<file path="config.mk">
export PLATFORM = ihp-sg13g2
export DESIGN_NAME = aes_text_in_loader_flat
export DESIGN_NICKNAME = d
export VERILOG_FILES = /design/src/rtl/aes_text_in_loader_if.sv /design/src/rtl/aes_text_in_loader.sv /design/src/flat_wrapper.sv
export SDC_FILE = /design/constraint.sdc
export NUM_CORES = 1
export LEC_CHECK = 0
export ABC_CLOCK_PERIOD_IN_PS = 5520
export BUFFER_PORTS_ARGS = -buffer_cell sg13g2_buf_2
export CORE_MARGIN = 17
export CORE_UTILIZATION = 50
export DETAILED_ROUTE_END_ITERATION = 16
export HOLD_SLACK_MARGIN = 0.1
export PLACE_DENSITY = 0.78
export SYNTH_ARGS = -nofsm -noshare
export SYNTH_HDL_FRONTEND = slang
export SYNTH_SLANG_ARGS = --single-unit
</file>
<file path="constraint.sdc">
create_clock -name clk -period 5.52 [get_ports clk]
set_clock_uncertainty 0.15 [all_clocks]
set_input_delay 1.104 -clock clk [delete_from_list [all_inputs] [get_ports clk]]
set_output_delay 1.104 -clock clk [all_outputs]
set_load 0.01 [all_outputs]
</file>
<file path="src/rtl/aes_text_in_loader_if.sv">
`default_nettype none
// +--------------------------------------------------------------------------+
// | aes_text_in_loader_if                                                    |
// | Valid/ready word stream feeding the AES plaintext block loader.          |
// | Revision: 1.0                                                            |
// +--------------------------------------------------------------------------+
interface aes_text_in_loader_if #(
  parameter int WORD_W = 32
);
  logic              in_valid;
  logic              in_ready;
  logic [WORD_W-1:0] in_data;

  modport master (output in_valid, output in_data, input  in_ready);
  modport slave  (input  in_valid, input  in_data, output in_ready);
endinterface
`default_nettype wire

</file>
<file path="src/rtl/aes_text_in_loader.sv">
`default_nettype none
// +--------------------------------------------------------------------------+
// | aes_text_in_loader                                                       |
// | Assembles WORD_W-bit plaintext words MSB-first into the 128-bit block    |
// | register, pulses core_ld, then waits for core_done before refilling.     |
// | Optional macro AES_TEXT_IN_BYTESWAP_EN byte-reverses each input word.    |
// | Revision: 1.0                                                            |
// +--------------------------------------------------------------------------+
module aes_text_in_loader #(
  parameter int WORD_W = 32
) (
  input  wire           clk,
  input  wire           rst,
  aes_text_in_loader_if.slave in_if,
  output logic          core_ld,
  input  wire           core_done,
  output logic [127:0]  text_in_r,
  output logic          busy,
  output logic          err_done
);

  localparam int N_WORDS = 128 / WORD_W;
  localparam int CNT_W   = $clog2(N_WORDS);
  localparam logic [CNT_W-1:0] LAST_CNT = CNT_W'(N_WORDS - 1);

  typedef enum logic [1:0] {
    S_FILL = 2'd0,
    S_LOAD = 2'd1,
    S_WAIT = 2'd2
  } state_t;

  state_t             state, state_nxt;
  logic [CNT_W-1:0]   cnt, cnt_nxt;
  logic [127:0]       asm_q, asm_nxt;
  logic [127:0]       text_nxt;
  logic               ready, ready_nxt;
  logic               ld_nxt;
  logic               err_nxt;
  logic               accept;
  wire  [WORD_W-1:0]  word;

`ifdef AES_TEXT_IN_BYTESWAP_EN
  // Little-endian bus: lowest input byte lands in the most significant slot.
  for (genvar b = 0; b < WORD_W / 8; b++) begin : g_swap
    assign word[8*b +: 8] = in_if.in_data[WORD_W-8-8*b +: 8];
  end
`else
  assign word = in_if.in_data;
`endif

  assign in_if.in_ready = ready;
  assign accept         = in_if.in_valid & ready;
  assign busy           = (state != S_FILL);

  always_ff @(posedge clk or posedge rst) begin
    if (rst) begin
      state     <= S_FILL;
      cnt       <= '0;
      asm_q     <= '0;
      text_in_r <= '0;
      ready     <= 1'b0;
      core_ld   <= 1'b0;
      err_done  <= 1'b0;
    end else begin
      state     <= state_nxt;
      cnt       <= cnt_nxt;
      asm_q     <= asm_nxt;
      text_in_r <= text_nxt;
      ready     <= ready_nxt;
      core_ld   <= ld_nxt;
      err_done  <= err_nxt;
    end
  end

  always_comb begin
    state_nxt = state;
    cnt_nxt   = cnt;
    asm_nxt   = asm_q;
    text_nxt  = text_in_r;
    ready_nxt = ready;
    ld_nxt    = 1'b0;
    err_nxt   = err_done;

    case (state)
      S_FILL: begin
        ready_nxt = 1'b1;
        if (core_done) err_nxt = 1'b1;
        if (accept) begin
          asm_nxt = {asm_q[127-WORD_W:0], word};
          if (cnt == LAST_CNT) begin
            text_nxt  = {asm_q[127-WORD_W:0], word};
            cnt_nxt   = '0;
            ready_nxt = 1'b0;
            ld_nxt    = 1'b1;
            state_nxt = S_LOAD;
          end else begin
            cnt_nxt = cnt + CNT_W'(1);
          end
        end
      end
      S_LOAD: begin
        // A done arriving here is spurious but must not stall the hand-off.
        if (core_done) err_nxt = 1'b1;
        state_nxt = S_WAIT;
      end
      S_WAIT: begin
        if (core_done) begin
          ready_nxt = 1'b1;
          state_nxt = S_FILL;
        end
      end
      default: begin
        state_nxt = S_FILL;
        ready_nxt = 1'b0;
      end
    endcase
  end

endmodule
`default_nettype wire

</file>
<file path="src/flat_wrapper.sv">
// flat-port wrapper written by rule: the top's interface ports become plain ports
module aes_text_in_loader_flat 
#(
  parameter int WORD_W = 32
)
  (clk, rst, core_ld, core_done, text_in_r, busy, err_done, in_if_in_valid, in_if_in_data, in_if_in_ready);
  aes_text_in_loader_if #(.WORD_W(WORD_W)) in_if_i ();
  input  wire clk;
  input  wire rst;
  output logic core_ld;
  input  wire core_done;
  output logic [127:0] text_in_r;
  output logic busy;
  output logic err_done;
  input wire logic [$bits(in_if_i.in_valid)-1:0] in_if_in_valid;
  input wire logic [$bits(in_if_i.in_data)-1:0] in_if_in_data;
  output wire logic [$bits(in_if_i.in_ready)-1:0] in_if_in_ready;
  assign in_if_i.in_valid = in_if_in_valid;
  assign in_if_i.in_data = in_if_in_data;
  assign in_if_in_ready = in_if_i.in_ready;
  aes_text_in_loader #(.WORD_W(WORD_W)) u_core (.clk(clk), .rst(rst), .in_if(in_if_i), .core_ld(core_ld), .core_done(core_done), .text_in_r(text_in_r), .busy(busy), .err_done(err_done));
endmodule
</file>
==> results.ini, run 1 <==
[run_status]
status = complete, no violations

[routing]
drc = 0
dr.pass1.iters = 4
vias = 4716
postRouteAntennaNets = 0
metal3_length_mm = 10.9
wl_metal2_mm = 14.5
routedWlPerCell_um = 33.6
drtIter0Drc = 121
dr_wl_metal4_um = 15
via_per_inst = 6.24
routed_wirelength_mm = 25.4

[setup_path]
ff2ff_path_depth = 7
required_ps = 5530
critPathKind = primary input to flip-flop
crit_path_frequent_cell = buf_1
cp_top_family = buffers and inverters
path_cells = buf_2 -> nand2_1 -> nor3_2 -> buf_1 -> buf_1 -> buf_1 -> buf_1 -> mux2_1
cp.depth = 8
cpPeakStageDelay_ps = 250
cp_max_fo = 8
critPathSlowestCell = nor3_2
cp_num_buf_inv = 5
worstPathArrival_ps = 2710
reg2reg_from = u_core.state[1]
reg2reg_to = u_core.text_in_r[117]
start_kind = primary input
r2r_slack_ps = 3420
endpoint_kind = flip-flop

[hold_path]
min_path_cells = 1
hp-class = flip-flop to flip-flop
hp-start = u_core.cnt[1]
hold_end = u_core.cnt[1]

[grt]
track_usage_pct = 7.25
gr-total-overflow = 0
antenna_found_initial = 0
grt_pass1_wl_mm = 39.4
grt_max_degree = 9
grt_pass1_vias = 5333

[cts]
cts_resized = 0
h-tree-depth = 3
numCtsBuffers = 38
clk_path_buf_depth = 3
clkTransAtPathRegs_ps = 20
clock-sinks = 231
hold_buffers = 0
cts_setup_buffers = 0
cts_tree = done
cts-root-buf = buf_8
clk_latency_ps = 280

[die]
die_area_mm2 = 0.0462
die_y_um = 215
io_pins = 168
coreArea_mm2 = 0.0321
rows = 47
num_tap_cells = 0
die_w_um = 215
start_util_pct = 51.0

[sta]
drv_fanout = 0
drv_slew = 0
tightest_slew_ps = 254
finalHoldViolCount = 0
rsz0062_at_grt = false
period_share_pct = 48.8
final.min_clock_period_ps = 2690
relSlewSlack_pct = 89.9
fmax_mhz = 371
hold_slack_ps = 137
setup_viol = 0
finalSetupTns_ps = 0

[synthesis]
synthSimpleGateAreaFrac_pct = 0.499
avgSynthCellArea_um2 = 32.7
synth-seq-cells = 231
synth_xor_area_share_pct = 0.177
synth_comb_area_leader = multiplexers
ys_seq_area_share_pct = 69.1
syn_area_mm2 = 0.0164
syn_nets = 537
synth_cells = 501
ys_warn_count = 1
synth_compound_area_share_pct = 0.277
synth_mux_area_share_pct = 24.8
ys.flop_type = dfrbpq_1
ys_types = 17

[placement]
dp_hpwl_mm = 19.3
place_congestion = 0.532
io_buffers = 167

[layout]
fin_nets = 790
antenna-diode-count = 0
regArea_mm2 = 0.0113
n_fill_cell = 1413
layout-drive-gt1-share_pct = 27.8
final_util_pct = 60.1
multiInputGateArea_mm2 = 0.00422
syn2layout_area_growth_pct = 17.8

[power]
power_per_cell_area_mw_per_mm2 = 346
p_int_mw = 5.32
p_clk_share_pct = 21.4
p_leak_nw = 979
combPwrFrac_pct = 21.9
power.switching_mw = 1.35
vdd_drop_max_uv = 2200
p_seq_share_pct = 56.7
p_sw_share_pct = 20.3

[flow_run]
cap_violations = 0

[stage by stage]
step | total power [mW] | cells | setup WS, ps | instance area, um^2
floorplan | 4.83 | 501 | 150 | 16400
global placement | 5.21 | 714 | 2610 | 17600
detailed placement | 5.29 | 714 | 2490 | 17600
CTS | 6.73 | 756 | 2810 | 19300
global route | 6.94 | 756 | 2710 | 19300
finish | 6.67 | 756 | 2830 | 19300
[cell usage after synthesis (2+ instances only)]
cell type / count / share of area, %
buf_8: 8 / 1.2
nor3_1: 2 / 0.11
mux2_1: 224 / 25
buf_16: 11 / 3.0
o21ai_1: 2 / 0.11
buf_4: 8 / 0.71
dfrbpq_1: 231 / 69
inv_1: 5 / 0.17
nand2_1: 2 / 0.089
[worst max-delay path by stage]
stage	start	end	slack, ps
final	in_if_in_valid	u_core.text_in_r[117]	2830
after global routing	in_if_in_valid	u_core.text_in_r[117]	2710
after CTS	in_if_in_valid	u_core.text_in_r[117]	2810
after detailed placement	in_if_in_valid	u_core.text_in_r[117]	2490
after global placement	in_if_in_valid	u_core.text_in_r[116]	2610
after floorplan	rst	u_core.asm_q[0]	150
[power groups by stage]
| stage | Clock (mW) | Combinational, mW | Sequential (mW) |
|---|---|---|---|
| after CTS | 1.44 | 1.49 | 3.79 |
| after detailed placement | 0 | 1.49 | 3.80 |
| after floorplan | 0 | 1.02 | 3.81 |
| after global routing | 1.50 | 1.58 | 3.86 |
| after global placement | 0 | 1.44 | 3.77 |
| final | 1.43 | 1.46 | 3.78 |
[cell families after synthesis]
logic type / after synthesis
compound gates: 4
flops: 231
buf+inv: 32
simple gates: 8
xor+xnor: 2
mux: 224
[metal layers]
metal   part of all wire [%]  track usage (%)  vias up
Metal1                     -                -     2488
Metal2                    57             18.6     2222
Metal3                    43             11.2        6
Metal4                 0.059                0        0
Metal5                     0                0        -
[cells in the final DEF, fill, tap and decap left out, types with 2 or more instances in the layout]
cell type  count
nand2_1        2
dfrbpq_1     231
buf_16        32
buf_2        167
o21ai_1        2
inv_1          6
mux2_1       224
nor3_1         2
buf_8          9
buf_1         73
[layout make-up]
type | instances | area share (%)
repair buffers | 240 | 10.6
clock inverters | 1 | 0.0282
inverters | 5 | 0.141
multi-input cells | 238 | 21.9
flip-flops and latches | 231 | 58.7
clock buffers | 41 | 8.63
[state kept, by name, summed over array words and instances (netlist names)]
| name | cells |
|---|---|
| u_core.asm_q | 96 |
| u_core.cnt | 2 |
| u_core.err_done | 1 |
| u_core.core_ld | 1 |
| u_core.state | 2 |
| u_core.in_if.in_ready | 1 |
| u_core.text_in_r | 128 |
Note: power is estimated with default switching activity, not from simulation.
==> run 2, diff against run 1 <==
Settings changed: ABC_AREA set to 1, ABC_CLOCK_PERIOD_IN_PS 5520 to 2750, CORE_UTILIZATION 50 to 56, PLACE_DENSITY 0.78 to 0.82.
Clock period 5.52 ns to 2.75 ns, I/O delays scaled along.
==> results.ini, run 2 <==
[routing]
dr_wl_metal4_um = 259
metal3_length_mm = 16.0
highest_layer = Metal4
drtIter0Drc = 300
drc = 0
wl_metal2_mm = 16.1
via_per_inst = 5.75
postRouteAntennaNets = 0
dr.pass1.iters = 4
vias = 7149
routed_wirelength_mm = 32.4
routedWlPerCell_um = 26.1

[synthesis]
syn_nets = 1000
ys.flop_type = dfrbpq_1
syn_area_mm2 = 0.0174
ys_seq_area_share_pct = 65.0
ys_types = 17
yosysTopAreaCellShare_pct = 65.0
netlist_top_cells_count = nand2_1, dfrbpq_1, nand3_1
yosysTopAreaCell = dfrbpq_1
synth_cells = 964
synth-seq-cells = 231
ys_warn_count = 1
synthTopCellsByArea = dfrbpq_1, nand2_1, nand3_1
post-synth-top-count-cell = nand2_1
avgSynthCellArea_um2 = 18.1

[layout]
syn2layout_area_growth_pct = 18.8
top_regs = u_core.text_in_r (128), u_core.asm_q (96)
n_fill_cell = 1362
antenna-diode-count = 0
largest_reg_flops = 128
regArea_mm2 = 0.0113
multiInputGateArea_mm2 = 0.00478
stdcell_area_mm2 = 0.0207
top_register = u_core.text_in_r
fin_nets = 1278
final_common_cell = nand2_1
layout-drive-gt1-share_pct = 17.4
most-common-layout-cells = nand2_1, dfrbpq_1, buf_2

[setup_path]
ff2ff_path_depth = 7
setup.worst_path.start = in_if_in_valid
cp.depth = 10
critPathSlowestCell = buf_1
cp_max_fo = 8
start_kind = primary input
crit_path_frequent_cell = buf_1
path_cells = buf_2 -> nand2_2 -> nor2_2 -> buf_1 -> buf_1 -> buf_1 -> buf_1 -> buf_1 -> nand3_1 -> nand2_1
cp_top_family = buffers and inverters
endpoint_kind = flip-flop
worstPathArrival_ps = 1940
reg2reg_from = u_core.state[1]
cp_num_buf_inv = 6
cpPeakStageDelay_ps = 200
r2r_slack_ps = 900
reg2reg_to = u_core.text_in_r[7]
required_ps = 2770
critPathKind = primary input to flip-flop
cp-endpoint = u_core.text_in_r[44]

[cts]
numCtsBuffers = 38
clk_path_buf_depth = 3
cts_resized = 0
hold_buffers = 0
clk_latency_ps = 290
cts-root-buf = buf_8
cts_setup_buffers = 0
cts_tree = done
clock-sinks = 231
h-tree-depth = 3
clkTransAtPathRegs_ps = 20

[die]
rows = 46
die_w_um = 210
start_util_pct = 57.0
io_pins = 168
die_y_um = 210
die_area_mm2 = 0.0442
num_tap_cells = 0
coreArea_mm2 = 0.0305

[sta]
relSlewSlack_pct = 85.4
fmax_mhz = 521
drv_slew = 0
period_share_pct = 69.7
finalHoldViolCount = 0
finalSetupTns_ps = 0
tightest_slew_ps = 367
setup_viol = 0
rsz0062_at_grt = false
final.min_clock_period_ps = 1920
drv_fanout = 0

[grt]
grt_pass1_vias = 7542
grt_pass1_wl_mm = 50.6
gr-total-overflow = 0
antenna_found_initial = 0
grt_max_degree = 9
track_usage_pct = 9.65

[run_status]
status = complete, no violations

[power]
vdd_drop_max_uv = 7580
p_leak_nw = 775
power_per_cell_area_mw_per_mm2 = 619

[flow_run]
cap_violations = 0

[placement]
dp_hpwl_mm = 24.7
place_congestion = 0.537
place_area_mm2 = 0.0190
io_buffers = 167

[hold_path]
hp-class = flip-flop to flip-flop

## run 2: cell type report
cell class,instances,area share [%]
multi-input combinational,597,23.1
timing repair buffer,304,12.2
clock inverter,1,0.0263
inverter,70,1.87
sequential,231,54.7
clock buffer,41,8.04
## run 2: cell families (layout without fill, tap and decap cells)
group                     after synthesis  in the layout  share of synthesized area, %
AOI/OAI and AO/OA                     100            100                          5.23
buffers and inverters                 136            416                          7.56
and+or+nand+nor                       495            495                          22.0
xor gates and xnor gates                2              2                         0.167
DFF                                   231            231                          65.0
## run 2: metrics by stage
step                      power [mW]  hold WS, ps  setup slack, ps  utilization (%)  instances
final                           12.8          133              832             67.7       1244
after global routing            13.4          146              765             67.7       1244
after CTS                       12.9          136              886             67.7       1244
after detailed placement        9.94          128              649             62.2       1202
after global placement          9.83          122              711             62.2       1202
after floorplan                 8.86          124              826                -        964
## run 2: layer usage
layer | up-vias | track usage [%]
Metal4 | 0 | 0
Metal1 | 3808 | -
Metal2 | 3292 | 22.1
Metal5 | - | 0
Metal3 | 49 | 17.0
## run 2: worst min-delay path by stage
stage / from / end / depth (start not counted)
3_5_place_dp: u_core.text_in_r[85] / u_core.text_in_r[85] / 2
6_report: u_core.text_in_r[113] / u_core.text_in_r[113] / 2
3_3_place_gp: u_core.err_done / u_core.err_done / 1
4_1_cts: u_core.text_in_r[20] / u_core.text_in_r[20] / 2
5_1_grt: u_core.err_done / u_core.err_done / 1
2_1_floorplan: u_core.cnt[0] / u_core.cnt[0] / 1
## run 2: tightest hold or removal path: cells and delay by family, from the launching register on
| kind | cells | cell delay [ps] |
|---|---|---|
| flip-flops | 1 | 170 |
| AND/OR/NAND/NOR | 2 | 80 |
## run 2: where the power goes
part	switching, mW	internal (mW)	total [mW]
combinational	1.60	1.05	2.65
sequential	0.595	6.66	7.26
clock	0.960	1.93	2.89
==> run 3, diff against run 2 <==
Settings changed: ABC_CLOCK_PERIOD_IN_PS 2750 to 1900.
Clock period 2.75 ns to 1.9 ns, I/O delays scaled along.
==> results.ini, run 3 (synthesis results as in run 2) <==
[power]
power_per_cell_area_mw_per_mm2 = 893
p_leak_nw = 759
vdd_drop_max_uv = 8840
power_mw = 18.7

[sta]
fmax_mhz = 671
drv_fanout = 0
finalHoldViolCount = 0
relSlewSlack_pct = 90.3
period_share_pct = 78.5
setup_viol = 0
drv_slew = 0
tightest_slew_ps = 243
finalSetupTns_ps = 0
rsz0062_at_grt = false
final.min_clock_period_ps = 1490
hold_slack_ps = 124

[layout]
antenna-diode-count = 0
n_fill_cell = 1382
syn2layout_area_growth_pct = 20.1
fin_nets = 1293
layout-drive-gt1-share_pct = 18.6
stdcell_area_mm2 = 0.0209
most-common-layout-cells = nand2_1, dfrbpq_1, buf_2
top_regs = u_core.text_in_r (128), u_core.asm_q (96)
final_common_cell = nand2_1
largest_reg_flops = 128
top_register = u_core.text_in_r

[die]
start_util_pct = 57.0
die_area_mm2 = 0.0442
die_y_um = 210
rows = 46
coreArea_mm2 = 0.0305
io_pins = 168
die_w_um = 210
num_tap_cells = 0

[grt]
track_usage_pct = 9.93
grt_pass1_wl_mm = 51.9
gr-total-overflow = 0
grt_max_degree = 9
antenna_found_initial = 0
grt_pass1_vias = 7579

[cts]
cts_setup_buffers = 0
clkTransAtPathRegs_ps = 20
clock-sinks = 231
cts_resized = 0
clk_latency_ps = 290
cts-root-buf = buf_8
clk_path_buf_depth = 3
numCtsBuffers = 38
h-tree-depth = 3
cts_tree = done

[routing]
vias = 7273
drtIter0Drc = 324
drc = 0
via_per_inst = 5.78
postRouteAntennaNets = 0
dr.pass1.iters = 4
routed_wirelength_mm = 33.2
routedWlPerCell_um = 26.3

[setup_path]
crit_path_frequent_cell = buf_1
cp_num_buf_inv = 3
endpoint_kind = flip-flop
start_kind = flip-flop
cp_max_fo = 8
cpPeakStageDelay_ps = 210
required_ps = 1910
path_cells = nor2_1 -> buf_1 -> buf_1 -> buf_1 -> nand3_1 -> nand2_1
critPathSlowestCell = buf_1
critPathKind = flip-flop to flip-flop
worstPathArrival_ps = 1500
cp_top_family = buffers and inverters

[run_status]
status = complete, no violations

[flow_run]
cap_violations = 0

[placement]
place_congestion = 0.546
io_buffers = 167
place_area_mm2 = 0.0192
dp_hpwl_mm = 25.6

[hold_path]
hp-class = primary input to flip-flop

-- run 3: changes by cell type in the layout (fill, tap and decap cells not counted) --
| cell | previous run | this run |
|---|---|---|
| buf_2 | 170 | 182 |
| buf_1 | 133 | 127 |
| buf_4 | 0 | 3 |
| buf_8 | 10 | 13 |
| dlygate4sd3_1 | 0 | 3 |
-- run 3: power breakdown --
part           switching (mW)  total (mW)  internal, mW
Clock                    1.39        4.18          2.79
Sequential              0.873        10.5          9.64
Combinational            2.37        3.97          1.60
Total                    4.63        18.7          14.0
-- run 3: final timing paths --
check	slack [ps]	depth (start not counted)	end	startpoint
max	410	6	u_core.text_in_r[39]	u_core.state[1]
min	120	3	u_core.asm_q[25]	in_if_in_data[25]
max reg2reg	410	6	u_core.text_in_r[39]	u_core.state[1]
min reg2reg	130	2	u_core.text_in_r[44]	u_core.text_in_r[44]
max in group asynchronous	850	5	u_core.text_in_r[111]	rst
min in group asynchronous	270	3	u_core.asm_q[0]	rst
-- run 3: what timing repair did --
item,in CTS,in global routing
endpoints found under the setup margin,0,0
hold buffers,2,1
endpoints found under the hold margin,2,1
-- run 3: layer usage --
layer	routed length (um)	global-route usage [%]
Metal2	16300	23.4
Metal4	713	0.0901
Metal3	16100	16.9
Metal5	0	0
-- run 3: area by class of cell --
| type | instances | area (um^2) | area share, % |
|---|---|---|---|
| timing repair buffer | 319 | 2760 | 13.2 |
| multi-input combinational | 597 | 4780 | 22.9 |
| sequential | 231 | 11300 | 54.1 |
| clock inverter | 1 | 5.44 | 0.0260 |
| clock buffer | 41 | 1660 | 7.96 |
| inverter | 70 | 386 | 1.85 |
-- run 3: tightest hold or removal path, cell delays in order --
cell     delay, ps
buf_2           60
nand2_1         40
o21ai_1         40
-- run 3: through the flow --
stage / cells / worst slack [ps] / utilization [%]
2_1_floorplan: 964 / 146 / -
3_3_place_gp: 1214 / 357 / 62.8
3_5_place_dp: 1214 / 308 / 62.8
4_1_cts: 1258 / 441 / 68.4
5_1_grt: 1259 / 313 / 68.5
6_report: 1259 / 409 / 68.5
